This design was run with modified .lib files in place of the original ASAP7 PDK's. Gate delays, capacitances and power were changed (see the excerpt below), so these are not the results of the original ASAP7. The PDK's .lef, .gds and wire RC files are unchanged.

### src/rtl/fifo_pkg.sv
// fifo_pkg: shared FSM state type, data width default and checksum clear value
package fifo_pkg;
  localparam int DSIZE_DEF = 8;
  localparam int CHK_CLR = 0;
  typedef enum logic [1:0] {IDLE, PAYLOAD, TRAILER} state_t;
endpackage

### src/rtl/fifo_skid2.sv
// fifo_skid2: 2-entry in-order buffer with push/pop, occupancy count and head entry
module fifo_skid2 #(
  parameter int W = 9
) (
  input  logic         clka,
  input  logic         rstna,
  input  logic         push,
  input  logic         pop,
  input  logic [W-1:0] din,
  output logic [1:0]   count,
  output logic [W-1:0] head
);
  logic [W-1:0] mem [2];
  logic rd, wr;
  assign head = mem[rd];
  always_ff @(posedge clka or negedge rstna) begin
    if (!rstna) begin
      mem[0] <= '0;
      mem[1] <= '0;
      rd <= 1'b0;
      wr <= 1'b0;
      count <= 2'd0;
    end else begin
      if (push) begin
        mem[wr] <= din;
        wr <= ~wr;
      end
      if (pop) rd <= ~rd;
      count <= count + {1'b0, push} - {1'b0, pop};
    end
  end
endmodule

### src/rtl/fifo_pkt_writer.sv
// fifo_pkt_writer: packet source to async-FIFO write port; FIFO_PKT_WRITER_CHKSUM_EN appends an XOR trailer byte
module fifo_pkt_writer import fifo_pkg::*; #(
  parameter int DSIZE = DSIZE_DEF,
  parameter int CNTW = 16
) (
  input  logic             clka,
  input  logic             rstna,
  input  logic             s_valid,
  output logic             s_ready,
  input  logic [DSIZE-1:0] s_data,
  input  logic             s_last,
  input  logic             fulla,
  output logic             wreqa,
  output logic [DSIZE-1:0] wdata,
  output logic [CNTW-1:0]  pkt_cnt,
  output logic             busy
);
  state_t state, state_nxt;
  logic [1:0] count;
  logic [DSIZE:0] head, din;
  logic acc, push;
  assign s_ready = (count != 2'd2) && (state != TRAILER);
  assign acc = s_valid && s_ready;
  assign wreqa = (count != 2'd0) && !fulla;
  assign wdata = head[DSIZE-1:0];
  assign busy = (state != IDLE) || (count != 2'd0);
`ifdef FIFO_PKT_WRITER_CHKSUM_EN
  logic [DSIZE-1:0] chk;
  logic push_trl;
  assign push_trl = (state == TRAILER) && (count != 2'd2);
  assign push = acc || push_trl;
  assign din = push_trl ? {1'b1, chk} : {1'b0, s_data};
  always_ff @(posedge clka or negedge rstna) begin
    if (!rstna) chk <= DSIZE'(CHK_CLR);
    else if (push_trl) chk <= DSIZE'(CHK_CLR);
    else if (acc) chk <= chk ^ s_data;
  end
  always_comb begin
    state_nxt = state;
    state_nxt = (state == TRAILER) ? (push_trl ? IDLE : TRAILER) :
                !acc ? state : s_last ? TRAILER : PAYLOAD;
  end
`else
  assign push = acc;
  assign din = {s_last, s_data};
  always_comb begin
    state_nxt = state;
    state_nxt = !acc ? state : s_last ? IDLE : PAYLOAD;
  end
`endif
  // head[DSIZE] flags the byte that completes a packet
  always_ff @(posedge clka or negedge rstna) begin
    if (!rstna) begin
      state <= IDLE;
      pkt_cnt <= '0;
    end else begin
      state <= state_nxt;
      if (wreqa && head[DSIZE]) pkt_cnt <= pkt_cnt + CNTW'(1);
    end
  end
  fifo_skid2 #(.W(DSIZE + 1)) u_buf (
    .clka (clka),
    .rstna(rstna),
    .push (push),
    .pop  (wreqa),
    .din  (din),
    .count(count),
    .head (head)
  );
endmodule

### config.mk
export PLATFORM = asap7
export DESIGN_NAME = fifo_pkt_writer
export DESIGN_NICKNAME = d
export VERILOG_FILES = /design/src/rtl/fifo_pkg.sv /design/src/rtl/fifo_skid2.sv /design/src/rtl/fifo_pkt_writer.sv
export SDC_FILE = /design/constraint.sdc
export NUM_CORES = 1
export LEC_CHECK = 0
export BC_NLDM_LIB_FILES = /design/modified/asap7sc7p5t_AO_RVT_FF_nldm_211120.lib /design/modified/asap7sc7p5t_INVBUF_RVT_FF_nldm_220122.lib /design/modified/asap7sc7p5t_OA_RVT_FF_nldm_211120.lib /design/modified/asap7sc7p5t_SIMPLE_RVT_FF_nldm_211120.lib /design/modified/asap7sc7p5t_SEQ_RVT_FF_nldm_220123.lib
export BUFFER_PORTS_ARGS = -buffer_cell BUFx3_ASAP7_75t_R
export CAP_MARGIN = 15
export CORE_ASPECT_RATIO = 0.6
export CORE_MARGIN = 1
export CORE_UTILIZATION = 42
export CORNER = BC
export CTS_CLUSTER_DIAMETER = 40
export CTS_CLUSTER_SIZE = 40
export DETAILED_ROUTE_END_ITERATION = 8
export GPL_ROUTABILITY_DRIVEN = 0
export GPL_TIMING_DRIVEN = 0
export PLACE_DENSITY = 0.73
export RECOVER_POWER = 50
export SETUP_SLACK_MARGIN = 50.0
export SLEW_MARGIN = 15
export SYNTH_ARGS = -nofsm -noshare
export SYNTH_HDL_FRONTEND = slang
export SYNTH_SLANG_ARGS = --single-unit
export TNS_END_PERCENT = 1
### constraint.sdc
# times in ps, capacitances in fF
create_clock -name clka -period 260 [get_ports clka]
set_input_delay 52 -clock clka [delete_from_list [all_inputs] [get_ports clka]]
set_output_delay 52 -clock clka [all_outputs]
set_load 3 [all_outputs]
### asap7_excerpts/config.mk
# Some lines of asap7/config.mk
# The design's config.mk overrides what is set with ?=.
export DONT_USE_CELLS          = *x1p*_ASAP7* *xp*_ASAP7*
export DONT_USE_CELLS          += SDF* ICG*
export PLACE_DENSITY ?= 0.60
export MIN_ROUTING_LAYER       ?= M2
export MIN_CLK_ROUTING_LAYER   ?= M4
export MAX_ROUTING_LAYER       ?= M7
### asap7_excerpts/tech.lef
# Some lines of asap7/lef/asap7_tech_1x_201209.lef
LAYER M1
  TYPE ROUTING ;
  DIRECTION VERTICAL ;
  PITCH 0.036 ;
  WIDTH 0.018 ;
END M1
LAYER M2
  TYPE ROUTING ;
  DIRECTION HORIZONTAL ;
  WIDTH 0.018 ;
  PITCH 0.045 0.036 ;
END M2
LAYER M3
  TYPE ROUTING ;
  DIRECTION VERTICAL ;
  PITCH 0.036 ;
  WIDTH 0.018 ;
END M3
LAYER M4
  TYPE ROUTING ;
  DIRECTION HORIZONTAL ;
  PITCH 0.048 ;
  WIDTH 0.024 ;
END M4
LAYER M5
  TYPE ROUTING ;
  DIRECTION VERTICAL ;
  PITCH 0.048 ;
  WIDTH 0.024 ;
END M5
LAYER M6
  TYPE ROUTING ;
  DIRECTION HORIZONTAL ;
  PITCH 0.064 ;
  WIDTH 0.032 ;
END M6
LAYER M7
  TYPE ROUTING ;
  DIRECTION VERTICAL ;
  PITCH 0.064 ;
  WIDTH 0.032 ;
  TYPE ROUTING ;
  DIRECTION VERTICAL ;
END M7
# Some lines of asap7/lef/asap7sc7p5t_28_R_1x_220121a.lef
SITE asap7sc7p5t
  CLASS CORE ;
  SIZE 0.054 BY 0.270 ;
END asap7sc7p5t
### asap7_excerpts/setRC.tcl
# Some lines of asap7/setRC.tcl
# kohm/um and fF/um, for estimates until the routed wires are extracted.
set_layer_rc -layer M2 -resistance 4.62311E-02 -capacitance 1.84542E-01
set_layer_rc -layer M3 -resistance 3.63251E-02 -capacitance 1.53955E-01
set_layer_rc -layer M4 -resistance 2.03083E-02 -capacitance 1.89434E-01
set_layer_rc -layer M5 -resistance 1.93005E-02 -capacitance 1.71593E-01
set_layer_rc -layer M6 -resistance 1.18619E-02 -capacitance 1.76146E-01
set_layer_rc -layer M7 -resistance 1.25311E-02 -capacitance 1.47030E-01
set_wire_rc -signal -resistance 3.23151E-02 -capacitance 1.73323E-01
set_wire_rc -clock -resistance 5.13971E-02 -capacitance 1.44549E-01
### asap7_excerpts/modified/cells.lib
/* Modified .lib (not the original ASAP7 values) */
/* Excerpt of the modified library that the flow read. Cells: for some kinds of gate, the type with
   the most instances after synthesis. Some cells of the worst setup path after synthesis are
   included. Delay tables are given for some arcs of that path, cut to the rows and columns near its
   slews and loads. Further tables are examples, with their first few index points only. All files
   have the units and conditions of the first. Other cells, attributes and tables are omitted. */
/* /design/modified/asap7sc7p5t_AO_RVT_FF_nldm_211120.lib (modified) */
library (asap7sc7p5t_AO_RVT_FF_nldm_211120) {
  delay_model : table_lookup;
  capacitive_load_unit (1,ff);
  leakage_power_unit : "1pW";
  time_unit : "1ps";
  voltage_unit : "1V";
  nom_voltage : 0.77;
  lu_table_template (delay_template_7x7_x1) {
    variable_1 : input_net_transition;
    variable_2 : total_output_net_capacitance;
  }
  power_lut_template (power_template_7x7_x1) {
    variable_1 : input_transition_time;
    variable_2 : total_output_net_capacitance;
  }
  cell (AO21x1_ASAP7_75t_R) {
    area : 0.08748;
    leakage_power () {
      value : 108.26;
    }
    pin (Y) {
      direction : output;
      function : "(A1 * A2) + (B)";
      timing () {
        related_pin : "A1";
        timing_sense : positive_unate;
        timing_type : combinational;
        cell_rise (delay_template_7x7_x1) {
          index_1 ("5, 10");
          index_2 ("0.72, 1.44, 2.88");
          values ( \
            "12.7977, 15.1586, 19.3874", \
            "13.709, 16.0737, 20.2968" \
          );
        }
      }
      internal_power () {
        related_pin : "B";
        when : "(!A1 * !A2)";
        rise_power (power_template_7x7_x1) {
          index_1 ("5, 10");
          index_2 ("0.72, 1.44");
          values ( \
            "0.198055, 0.207373", \
            "0.188545, 0.196212" \
          );
        }
      }
    }
    pin (A1) {
      direction : input;
      capacitance : 0.688209;
      rise_capacitance : 0.688209;
      fall_capacitance : 0.678873;
    }
    pin (A2) {
      direction : input;
      capacitance : 0.703932;
      rise_capacitance : 0.703932;
      fall_capacitance : 0.703741;
    }
    pin (B) {
      direction : input;
      capacitance : 0.704254;
      rise_capacitance : 0.695768;
      fall_capacitance : 0.704254;
    }
  }
}
/* /design/modified/asap7sc7p5t_INVBUF_RVT_FF_nldm_220122.lib (modified) */
library (asap7sc7p5t_INVBUF_RVT_FF_nldm_211120) {
  lu_table_template (delay_template_7x7_x1) {
    variable_1 : input_net_transition;
    variable_2 : total_output_net_capacitance;
  }
  cell (BUFx2_ASAP7_75t_R) {
    area : 0.0729;
    leakage_power () {
      value : 101.765;
    }
    pin (Y) {
      direction : output;
      function : "A";
      timing () {
        related_pin : "A";
        timing_sense : positive_unate;
        timing_type : combinational;
        cell_rise (delay_template_7x7_x1) {
          index_1 ("5, 10");
          index_2 ("1.44, 2.88, 5.76");
          values ( \
            "16.8112, 19.841, 25.2134", \
            "18.8313, 21.8533, 27.229" \
          );
        }
      }
    }
    pin (A) {
      direction : input;
      capacitance : 0.732843;
      rise_capacitance : 0.732843;
      fall_capacitance : 0.732417;
    }
  }
  cell (INVx1_ASAP7_75t_R) {
    area : 0.04374;
    leakage_power () {
      value : 28.3761;
    }
    pin (Y) {
      direction : output;
      function : "!A";
      timing () {
        related_pin : "A";
        timing_sense : negative_unate;
        timing_type : combinational;
        cell_rise (delay_template_7x7_x1) {
          index_1 ("5, 10, 20");
          index_2 ("0.72, 1.44");
          values ( \
            "4.27289, 5.8976", \
            "5.48885, 7.2811", \
            "7.20966, 9.59032" \
          );
        }
      }
    }
    pin (A) {
      direction : input;
      capacitance : 0.711065;
      rise_capacitance : 0.711025;
      fall_capacitance : 0.711065;
    }
  }
}
/* /design/modified/asap7sc7p5t_OA_RVT_FF_nldm_211120.lib (modified) */
library (asap7sc7p5t_OA_RVT_FF_nldm_211120) {
  lu_table_template (delay_template_7x7_x1) {
    variable_1 : input_net_transition;
    variable_2 : total_output_net_capacitance;
  }
  cell (OA21x2_ASAP7_75t_R) {
    area : 0.10206;
    leakage_power () {
      value : 112.473;
    }
    pin (Y) {
      direction : output;
      function : "(A1 * B) + (A2 * B)";
      timing () {
        related_pin : "A1";
        timing_sense : positive_unate;
        timing_type : combinational;
        cell_rise (delay_template_7x7_x1) {
          index_1 ("5, 10");
          index_2 ("1.44, 2.88");
          values ( \
            "20.5141, 23.8333", \
            "22.431, 25.7509" \
          );
        }
      }
    }
    pin (A1) {
      direction : input;
      capacitance : 0.680193;
      rise_capacitance : 0.671132;
      fall_capacitance : 0.680193;
    }
    pin (A2) {
      direction : input;
      capacitance : 0.713339;
      rise_capacitance : 0.713339;
      fall_capacitance : 0.713263;
    }
    pin (B) {
      direction : input;
      capacitance : 0.699953;
      rise_capacitance : 0.699953;
      fall_capacitance : 0.692177;
    }
  }
}
/* /design/modified/asap7sc7p5t_SIMPLE_RVT_FF_nldm_211120.lib (modified) */
library (asap7sc7p5t_SIMPLE_RVT_FF_nldm_250407) {
  lu_table_template (delay_template_7x7) {
    variable_1 : input_net_transition;
    variable_2 : total_output_net_capacitance;
  }
  power_lut_template (power_template_7x7) {
    variable_1 : input_transition_time;
    variable_2 : total_output_net_capacitance;
  }
  cell (AND3x1_ASAP7_75t_R) {
    area : 0.08748;
    cell_leakage_power : 77.3788;
    leakage_power () {
      value : 77.3788;
    }
    pin (Y) {
      direction : output;
      function : "(A * B * C)";
      timing () {
        related_pin : "A";
        timing_sense : positive_unate;
        timing_type : combinational;
        cell_rise (delay_template_7x7) {
          index_1 ("5, 10, 20");
          index_2 ("0.72, 1.44, 2.88");
          values ( \
            "19.0809, 22.1821, 27.4775", \
            "20.6021, 23.686, 28.9732", \
            "23.6175, 26.7175, 32.0214" \
          );
        }
      }
    }
    pin (A) {
      direction : input;
      capacitance : 0.875451;
      rise_capacitance : 0.874245;
      fall_capacitance : 0.875451;
    }
    pin (B) {
      direction : input;
      capacitance : 0.820679;
      rise_capacitance : 0.820679;
      fall_capacitance : 0.80571;
    }
    pin (C) {
      direction : input;
      capacitance : 0.864859;
      rise_capacitance : 0.864859;
      fall_capacitance : 0.848861;
    }
  }
  cell (NAND2x1_ASAP7_75t_R) {
    area : 0.08748;
    cell_leakage_power : 103.692;
    leakage_power () {
      value : 103.692;
    }
    pin (Y) {
      direction : output;
      function : "(!A) + (!B)";
    }
    pin (A) {
      direction : input;
      capacitance : 1.34872;
      rise_capacitance : 1.34872;
      fall_capacitance : 1.30664;
    }
    pin (B) {
      direction : input;
      capacitance : 1.35069;
      rise_capacitance : 1.34868;
      fall_capacitance : 1.35069;
    }
  }
  cell (NAND3x2_ASAP7_75t_R) {
    area : 0.2916;
    pin (Y) {
      direction : output;
      function : "(!A) + (!B) + (!C)";
      timing () {
        related_pin : "C";
        timing_sense : negative_unate;
        timing_type : combinational;
        cell_fall (delay_template_7x7) {
          index_1 ("20, 40");
          index_2 ("2.88, 5.76, 11.52");
          values ( \
            "12.2462, 15.9382, 22.8383", \
            "13.8672, 17.9567, 25.4092" \
          );
        }
      }
    }
    pin (A) {
      direction : input;
      capacitance : 3.61387;
      rise_capacitance : 3.6012;
      fall_capacitance : 3.61387;
    }
    pin (B) {
      direction : input;
      capacitance : 3.52617;
      rise_capacitance : 3.52617;
      fall_capacitance : 3.41396;
    }
    pin (C) {
      direction : input;
      capacitance : 3.27163;
      rise_capacitance : 3.27163;
      fall_capacitance : 3.15004;
    }
  }
  cell (NOR2x1_ASAP7_75t_R) {
    area : 0.08748;
    cell_leakage_power : 56.8824;
    leakage_power () {
      value : 56.8824;
    }
    pin (Y) {
      direction : output;
      function : "(!A * !B)";
      timing () {
        related_pin : "B";
        timing_sense : negative_unate;
        timing_type : combinational;
        cell_rise (delay_template_7x7) {
          index_1 ("20, 40");
          index_2 ("2.88, 5.76");
          values ( \
            "14.8952, 21.7142", \
            "19.0528, 27.382" \
          );
        }
      }
    }
    pin (A) {
      direction : input;
      capacitance : 1.37269;
      rise_capacitance : 1.32647;
      fall_capacitance : 1.37269;
    }
    pin (B) {
      direction : input;
      capacitance : 1.39128;
      rise_capacitance : 1.39128;
      fall_capacitance : 1.38881;
    }
  }
  cell (OR3x1_ASAP7_75t_R) {
    area : 0.08748;
    cell_leakage_power : 83.7277;
    leakage_power () {
      value : 83.7277;
    }
    pin (Y) {
      direction : output;
      function : "(A) + (B) + (C)";
    }
    pin (A) {
      direction : input;
      capacitance : 0.882488;
      rise_capacitance : 0.882488;
      fall_capacitance : 0.88083;
    }
    pin (B) {
      direction : input;
      capacitance : 0.827802;
      rise_capacitance : 0.811971;
      fall_capacitance : 0.827802;
    }
    pin (C) {
      direction : input;
      capacitance : 0.872462;
      rise_capacitance : 0.85477;
      fall_capacitance : 0.872462;
    }
  }
  cell (OR4x1_ASAP7_75t_R) {
    area : 0.10206;
    pin (Y) {
      direction : output;
      function : "(A) + (B) + (C) + (D)";
      timing () {
        related_pin : "C";
        timing_sense : positive_unate;
        timing_type : combinational;
        cell_fall (delay_template_7x7) {
          index_1 ("20, 40");
          index_2 ("0.72, 1.44, 2.88");
          values ( \
            "42.0605, 46.4161, 53.5753", \
            "46.5828, 51.103, 58.3519" \
          );
        }
      }
    }
    pin (A) {
      direction : input;
      capacitance : 0.886856;
      rise_capacitance : 0.886856;
      fall_capacitance : 0.884763;
    }
    pin (B) {
      direction : input;
      capacitance : 0.828421;
      rise_capacitance : 0.812894;
      fall_capacitance : 0.828421;
    }
    pin (C) {
      direction : input;
      capacitance : 0.826651;
      rise_capacitance : 0.809549;
      fall_capacitance : 0.826651;
    }
    pin (D) {
      direction : input;
      capacitance : 0.851098;
      rise_capacitance : 0.832505;
      fall_capacitance : 0.851098;
    }
  }
  cell (OR5x1_ASAP7_75t_R) {
    area : 0.11664;
    pin (Y) {
      direction : output;
      function : "(A) + (B) + (C) + (D) + (E)";
      timing () {
        related_pin : "B";
        timing_sense : positive_unate;
        timing_type : combinational;
        cell_fall (delay_template_7x7) {
          index_1 ("20, 40");
          index_2 ("1.44, 2.88");
          values ( \
            "51.4043, 59.2168", \
            "57.631, 65.507" \
          );
        }
      }
    }
    pin (A) {
      direction : input;
      capacitance : 0.765909;
      rise_capacitance : 0.765909;
      fall_capacitance : 0.763339;
    }
    pin (B) {
      direction : input;
      capacitance : 0.705345;
      rise_capacitance : 0.689963;
      fall_capacitance : 0.705345;
    }
    pin (C) {
      direction : input;
      capacitance : 0.70264;
      rise_capacitance : 0.686511;
      fall_capacitance : 0.70264;
    }
    pin (D) {
      direction : input;
      capacitance : 0.703188;
      rise_capacitance : 0.685807;
      fall_capacitance : 0.703188;
    }
    pin (E) {
      direction : input;
      capacitance : 0.758226;
      rise_capacitance : 0.739738;
      fall_capacitance : 0.758226;
    }
  }
  cell (TIEHIx1_ASAP7_75t_R) {
    area : 0.04374;
    cell_leakage_power : 1.06376;
    leakage_power () {
      value : 1.06376;
    }
    pin (H) {
      direction : output;
      function : "1";
    }
  }
  cell (XNOR2x2_ASAP7_75t_R) {
    area : 0.16038;
    cell_leakage_power : 125.036;
    leakage_power () {
      value : 125.036;
    }
    pin (Y) {
      direction : output;
      function : "(A * B) + (!A * !B)";
      timing () {
        related_pin : "B";
        timing_sense : non_unate;
        timing_type : combinational;
        cell_rise (delay_template_7x7) {
          index_1 ("20, 40, 80");
          index_2 ("1.44, 2.88");
          values ( \
            "36.5735, 39.9705", \
            "41.976, 45.3765", \
            "49.7778, 53.1959" \
          );
        }
      }
      internal_power () {
        related_pin : "B";
        rise_power (power_template_7x7) {
          index_1 ("5, 10");
          index_2 ("1.44, 2.88");
          values ( \
            "1.1147, 1.13229", \
            "1.10405, 1.12059" \
          );
        }
      }
    }
    pin (A) {
      direction : input;
      capacitance : 1.5476;
      rise_capacitance : 1.53844;
      fall_capacitance : 1.5476;
    }
    pin (B) {
      direction : input;
      capacitance : 1.45051;
      rise_capacitance : 1.45051;
      fall_capacitance : 1.31305;
    }
  }
}
/* /design/modified/asap7sc7p5t_SEQ_RVT_FF_nldm_220123.lib (modified) */
library (asap7sc7p5t_SEQ_RVT_FF_nldm_220123) {
  lu_table_template (delay_template_7x7) {
    variable_1 : input_net_transition;
    variable_2 : total_output_net_capacitance;
  }
  power_lut_template (passive_power_template_7x1) {
    variable_1 : input_transition_time;
  }
  cell (DFFASRHQNx1_ASAP7_75t_R) {
    area : 0.37908;
    leakage_power () {
      value : 160.164;
    }
    pin (QN) {
      direction : output;
      function : "IQN";
      timing () {
        related_pin : "CLK";
        timing_sense : non_unate;
        timing_type : rising_edge;
        cell_fall (delay_template_7x7) {
          index_1 ("5, 10, 20");
          index_2 ("2.88, 5.76");
          values ( \
            "42.0809, 50.7509", \
            "43.465, 52.1324", \
            "45.9892, 54.657" \
          );
        }
      }
    }
    pin (CLK) {
      direction : input;
      capacitance : 0.568562;
      rise_capacitance : 0.568562;
      fall_capacitance : 0.568343;
      internal_power () {
        when : "(!D * !RESETN * !SETN * !QN)";
        rise_power (passive_power_template_7x1) {
          index_1 ("5, 10, 20");
          values ( \
            "0.444885, 0.438448, 0.432213" \
          );
        }
      }
    }
    pin (D) {
      direction : input;
      capacitance : 0.704475;
      rise_capacitance : 0.704475;
      fall_capacitance : 0.701177;
    }
    pin (RESETN) {
      direction : input;
      capacitance : 0.907287;
      rise_capacitance : 0.907287;
      fall_capacitance : 0.904342;
    }
    pin (SETN) {
      direction : input;
      capacitance : 1.31584;
      rise_capacitance : 1.31318;
      fall_capacitance : 1.31584;
    }
    ff (IQN,IQNN) {
      clear : "!SETN";
      clocked_on : "CLK";
      next_state : "!D";
      preset : "!RESETN";
    }
  }
}
(results with the modified .lib)
======== Use of the excerpt's cells after synthesis ========
instances and area
  cell                           number  area (sq um)
  DFFASRHQNx1                    39      14.784
  INVx1                          35      1.531
  AO21x1                         22      1.925
  NAND2x1                        15      1.312
  OA21x2                         13      1.327
  XNOR2x2                        12      1.925
  NOR2x1                         10      0.875
  AND3x1                         9       0.787
  OR3x1                          5       0.437
  OR4x1                          3       0.306
  BUFx2                          3       0.219
  OR5x1                          2       0.233
  NAND3x2                        1       0.292
  TIEHIx1                        1       0.044
  types not in the excerpt (10)  20      2.347
  total                          190     28.344

======== Worst setup path after synthesis, arc by arc ========
OpenSTA, ideal clock, no wires.
launch
  path type ............................... reg2reg
  clock arrival at the launching flip-flop .. 0.0 ps
arcs
  cell         pins       edge in and out  slew at the input (ps)  fanout  output load (fF)  arc delay (ps)
  DFFASRHQNx1  CLK -> QN  rise -> fall     0.0                     6       5.29              48.0
  OR5x1        B -> Y     fall -> fall     34.4                    2       2.58              62.1
  NOR2x1       B -> Y     fall -> rise     32.5                    1       3.27              18.5
  NAND3x2      C -> Y     rise -> fall     25.1                    8       7.38              18.4
  OR4x1        C -> Y     fall -> fall     30.3                    1       1.31              48.0
  XNOR2x2      B -> Y     fall -> rise     20.2                    1       0.70              34.9
at the end point
  arrival ................................. 230.0 ps
  data required time ...................... 246.5 ps
  path slack .............................. 16.5 ps

(results with the modified .lib)
==> metrics <==
status=finished with violations; failing checks=setup timing; H-tree levels=2; CTS Buffer Depth=2; Ys Warns=1; Slew Viols, Final=0; n_diodes=0; Layout Skew=5.29 ps; die area=105 um2; sequential area share after synthesis=0.522; VDD IR max=0.0154 V; Worst Tran Pin Value=186 ps; Worst-Skew Late Latency=55 ps; Starting Density=0.433; gr ovfl total=0; period utilization=1.00; io pins=40; RSZ-0062 raised after global routing=yes; Sinks on Clock Net=39; Req. time, crit path=208 ps; GRT Resource Usage Total=0.0606; Hold Vio Cnt, Final=0; Yosys reg bits=39; Worst Path Arrival=209 ps; Final HPWL DP=366 um; Post-Syn Area=28.3 um2; CP max stage cell=DFFASRHQNx1; final WL=501 um; Mapped Cells=190; routed length per placed instance=1.52 um; CP Max Fanout=10; vias post-DR=1,968; largest net degree at the start of global routing=40; worst hold path type=in2reg; final worst slack=-0.915 ps; Die W=12.6 um; cts hold-fix bufs=0; Std-Cell Core Area=65.4 um2; nets@finish=295; CTS root buf=BUFx2; starting DRC count in detailed routing=46; Final Power=1.38 mW; final antenna-violating net count=0; Max Cap Violations=0; relative max-transition margin=0.420; Placed Cells=313; synthesis-to-layout area growth=29.4%; Mean Syn Cell Area=0.149 um2; number of global-route vias before repair=1,829; post-synthesis cell type count=24; pwr/cell area=37,500 nW/um2; first-pass GRT wire length=818 um; Std-Cell Rows=23; crit-path cells=BUFx6f > BUFx12f > NAND2x1 > OA21x2 > BUFx3; post-layout min period=261 ps; LEAKAGE=20.2 nW; critical path launch point type=flip-flop; IO Port Bufs=39; first drt pass iteration count=3; CTS tree=done; slowest stage delay, CP=48 ps; vias per cell=5.98; FMAX=3830 MHz; Critical Path Sink Type=primary output; crit path kind=reg2out; TritonCTS Buffers=5; DRC=0; Place WS=-3.61 ps; Non-Filler Instances=329; height of the die=8.36 um; final setup fails=2; Layout Utilization=0.561; clock slew at reported path FFs=38 ps; ratio of cells with drive above 1 in the final layout=0.346
## flip-flops by register name, summed over array words and instances, names as in the netlist
signal and flops:
u_buf.mem 18, state 1, pkt_cnt 16, u_buf.wr 1
u_buf.count 2, u_buf.rd 1
## cell usage after synthesis
cell type    number  area (um2)
AND2x2            6       0.525
AND3x1            9       0.787
AO21x1           22        1.92
AO32x1            1       0.117
AOI211x1          1       0.175
BUFx2             3       0.219
BUFx6f            2       0.292
DFFASRHQNx1      39        14.8
INVx1            35        1.53
NAND2x1          15        1.31
NAND2x2           1       0.146
NAND3x2           1       0.292
NOR2x1           10       0.875
OA211x2           2       0.233
OA21x2           13        1.33
OAI21x1           3       0.350
OR2x2             2       0.175
OR3x1             5       0.437
OR4x1             3       0.306
OR5x1             2       0.233
TIEHIx1           1      0.0437
XNOR2x1           1       0.175
XNOR2x2          12        1.92
XOR2x2            1       0.160
## logic make-up after synthesis
family / Yosys count / share of synthesized area
buffers and inverters: 40 / 0.0720
AO/OA/AOI/OAI: 42 / 0.146
XOR/XNOR: 14 / 0.0797
other: 1 / 0.00154
AND/OR/NAND/NOR: 54 / 0.180
flip-flops: 39 / 0.522
## worst paths after layout
kind,start,to,slack [ps],cells past startpoint
setup / recovery,u_buf.rd,wdata[6],-0.9,5
setup reg to reg,pkt_cnt[3],pkt_cnt[13],4,5
hold / removal,s_data[7],u_buf.mem[16],11,2
max in group asynchronous,rstna,u_buf.mem[15],188,1
min in group asynchronous,rstna,u_buf.count[0],36,1
hold reg to reg,u_buf.mem[3],u_buf.mem[3],45,2
## metrics by stage
step | cell area [um2] | setup TNS, ps | hold WS [ps]
global placement | 34.8 | -4.12 | 44.7
CTS | 36.4 | -2.09 | 10.5
finish | 36.7 | -1.47 | 11.3
global route | 36.7 | -48.8 | 9.20
floorplan | 30.0 | 0 | 36.8
detailed placement | 34.8 | -7.17 | 44.9
## power breakdown
group          switching, mW  leakage, nW  internal [mW]
registers             0.0711         3.73          0.422
logic                  0.292         15.9          0.427
clock network         0.0806        0.550         0.0828
## per-layer routing
| metal | share of wire | routed length (um) | GRT usage |
|---|---|---|---|
| M4 | 0.12 | 58 | 0.0286 |
| M6 | 0 | 0 | 0 |
| M5 | 0.038 | 19 | 0.0177 |
| M3 | 0.42 | 208 | 0.108 |
| M7 | 0 | 0 | 0 |
| M2 | 0.43 | 215 | 0.145 |
## timing repair
action	in CTS	in global routing
endpoints found under the setup margin	35	28
pin swaps	17	20
gates resized for setup	8	5
setup buffers	6	2
## critical path: cells and delay by family, from the launching register on
family                 cells  cell delay, ps
AO/OA/AOI/OAI              1              22
AND/OR/NAND/NOR            1              13
buffers and inverters      3              67
flip-flops                 1              48
## placed cells by master (no fill, tap or decap), drive strengths merged, types with 2 or more instances in the layout
cell | Yosys | routed
XNOR2 | 13 | 13
AND3 | 9 | 9
AO21 | 22 | 22
NOR2 | 10 | 10
OAI21 | 3 | 3
OR5 | 2 | 2
TIEHI | 1 | 39
DFFASRHQN | 39 | 39
AND2 | 6 | 6
OA211 | 2 | 2
OR3 | 5 | 5
NAND2 | 16 | 16
BUF | 5 | 58
INV | 35 | 37
OR4 | 3 | 3
OR2 | 2 | 2
OA21 | 13 | 13
## cell type report
class / instances / area, um2
clock inverter: 2 / 0.0875
sequential: 39 / 14.8
timing repair buffer: 47 / 4.24
multi-input combinational: 110 / 11.6
inverter: 35 / 1.55
tap: 46 / 1.34
fill: 354 / 28.7
buffer: 5 / 0.773
tie: 39 / 1.71
clock buffer: 6 / 0.598
(Power assumes the default switching activity.)
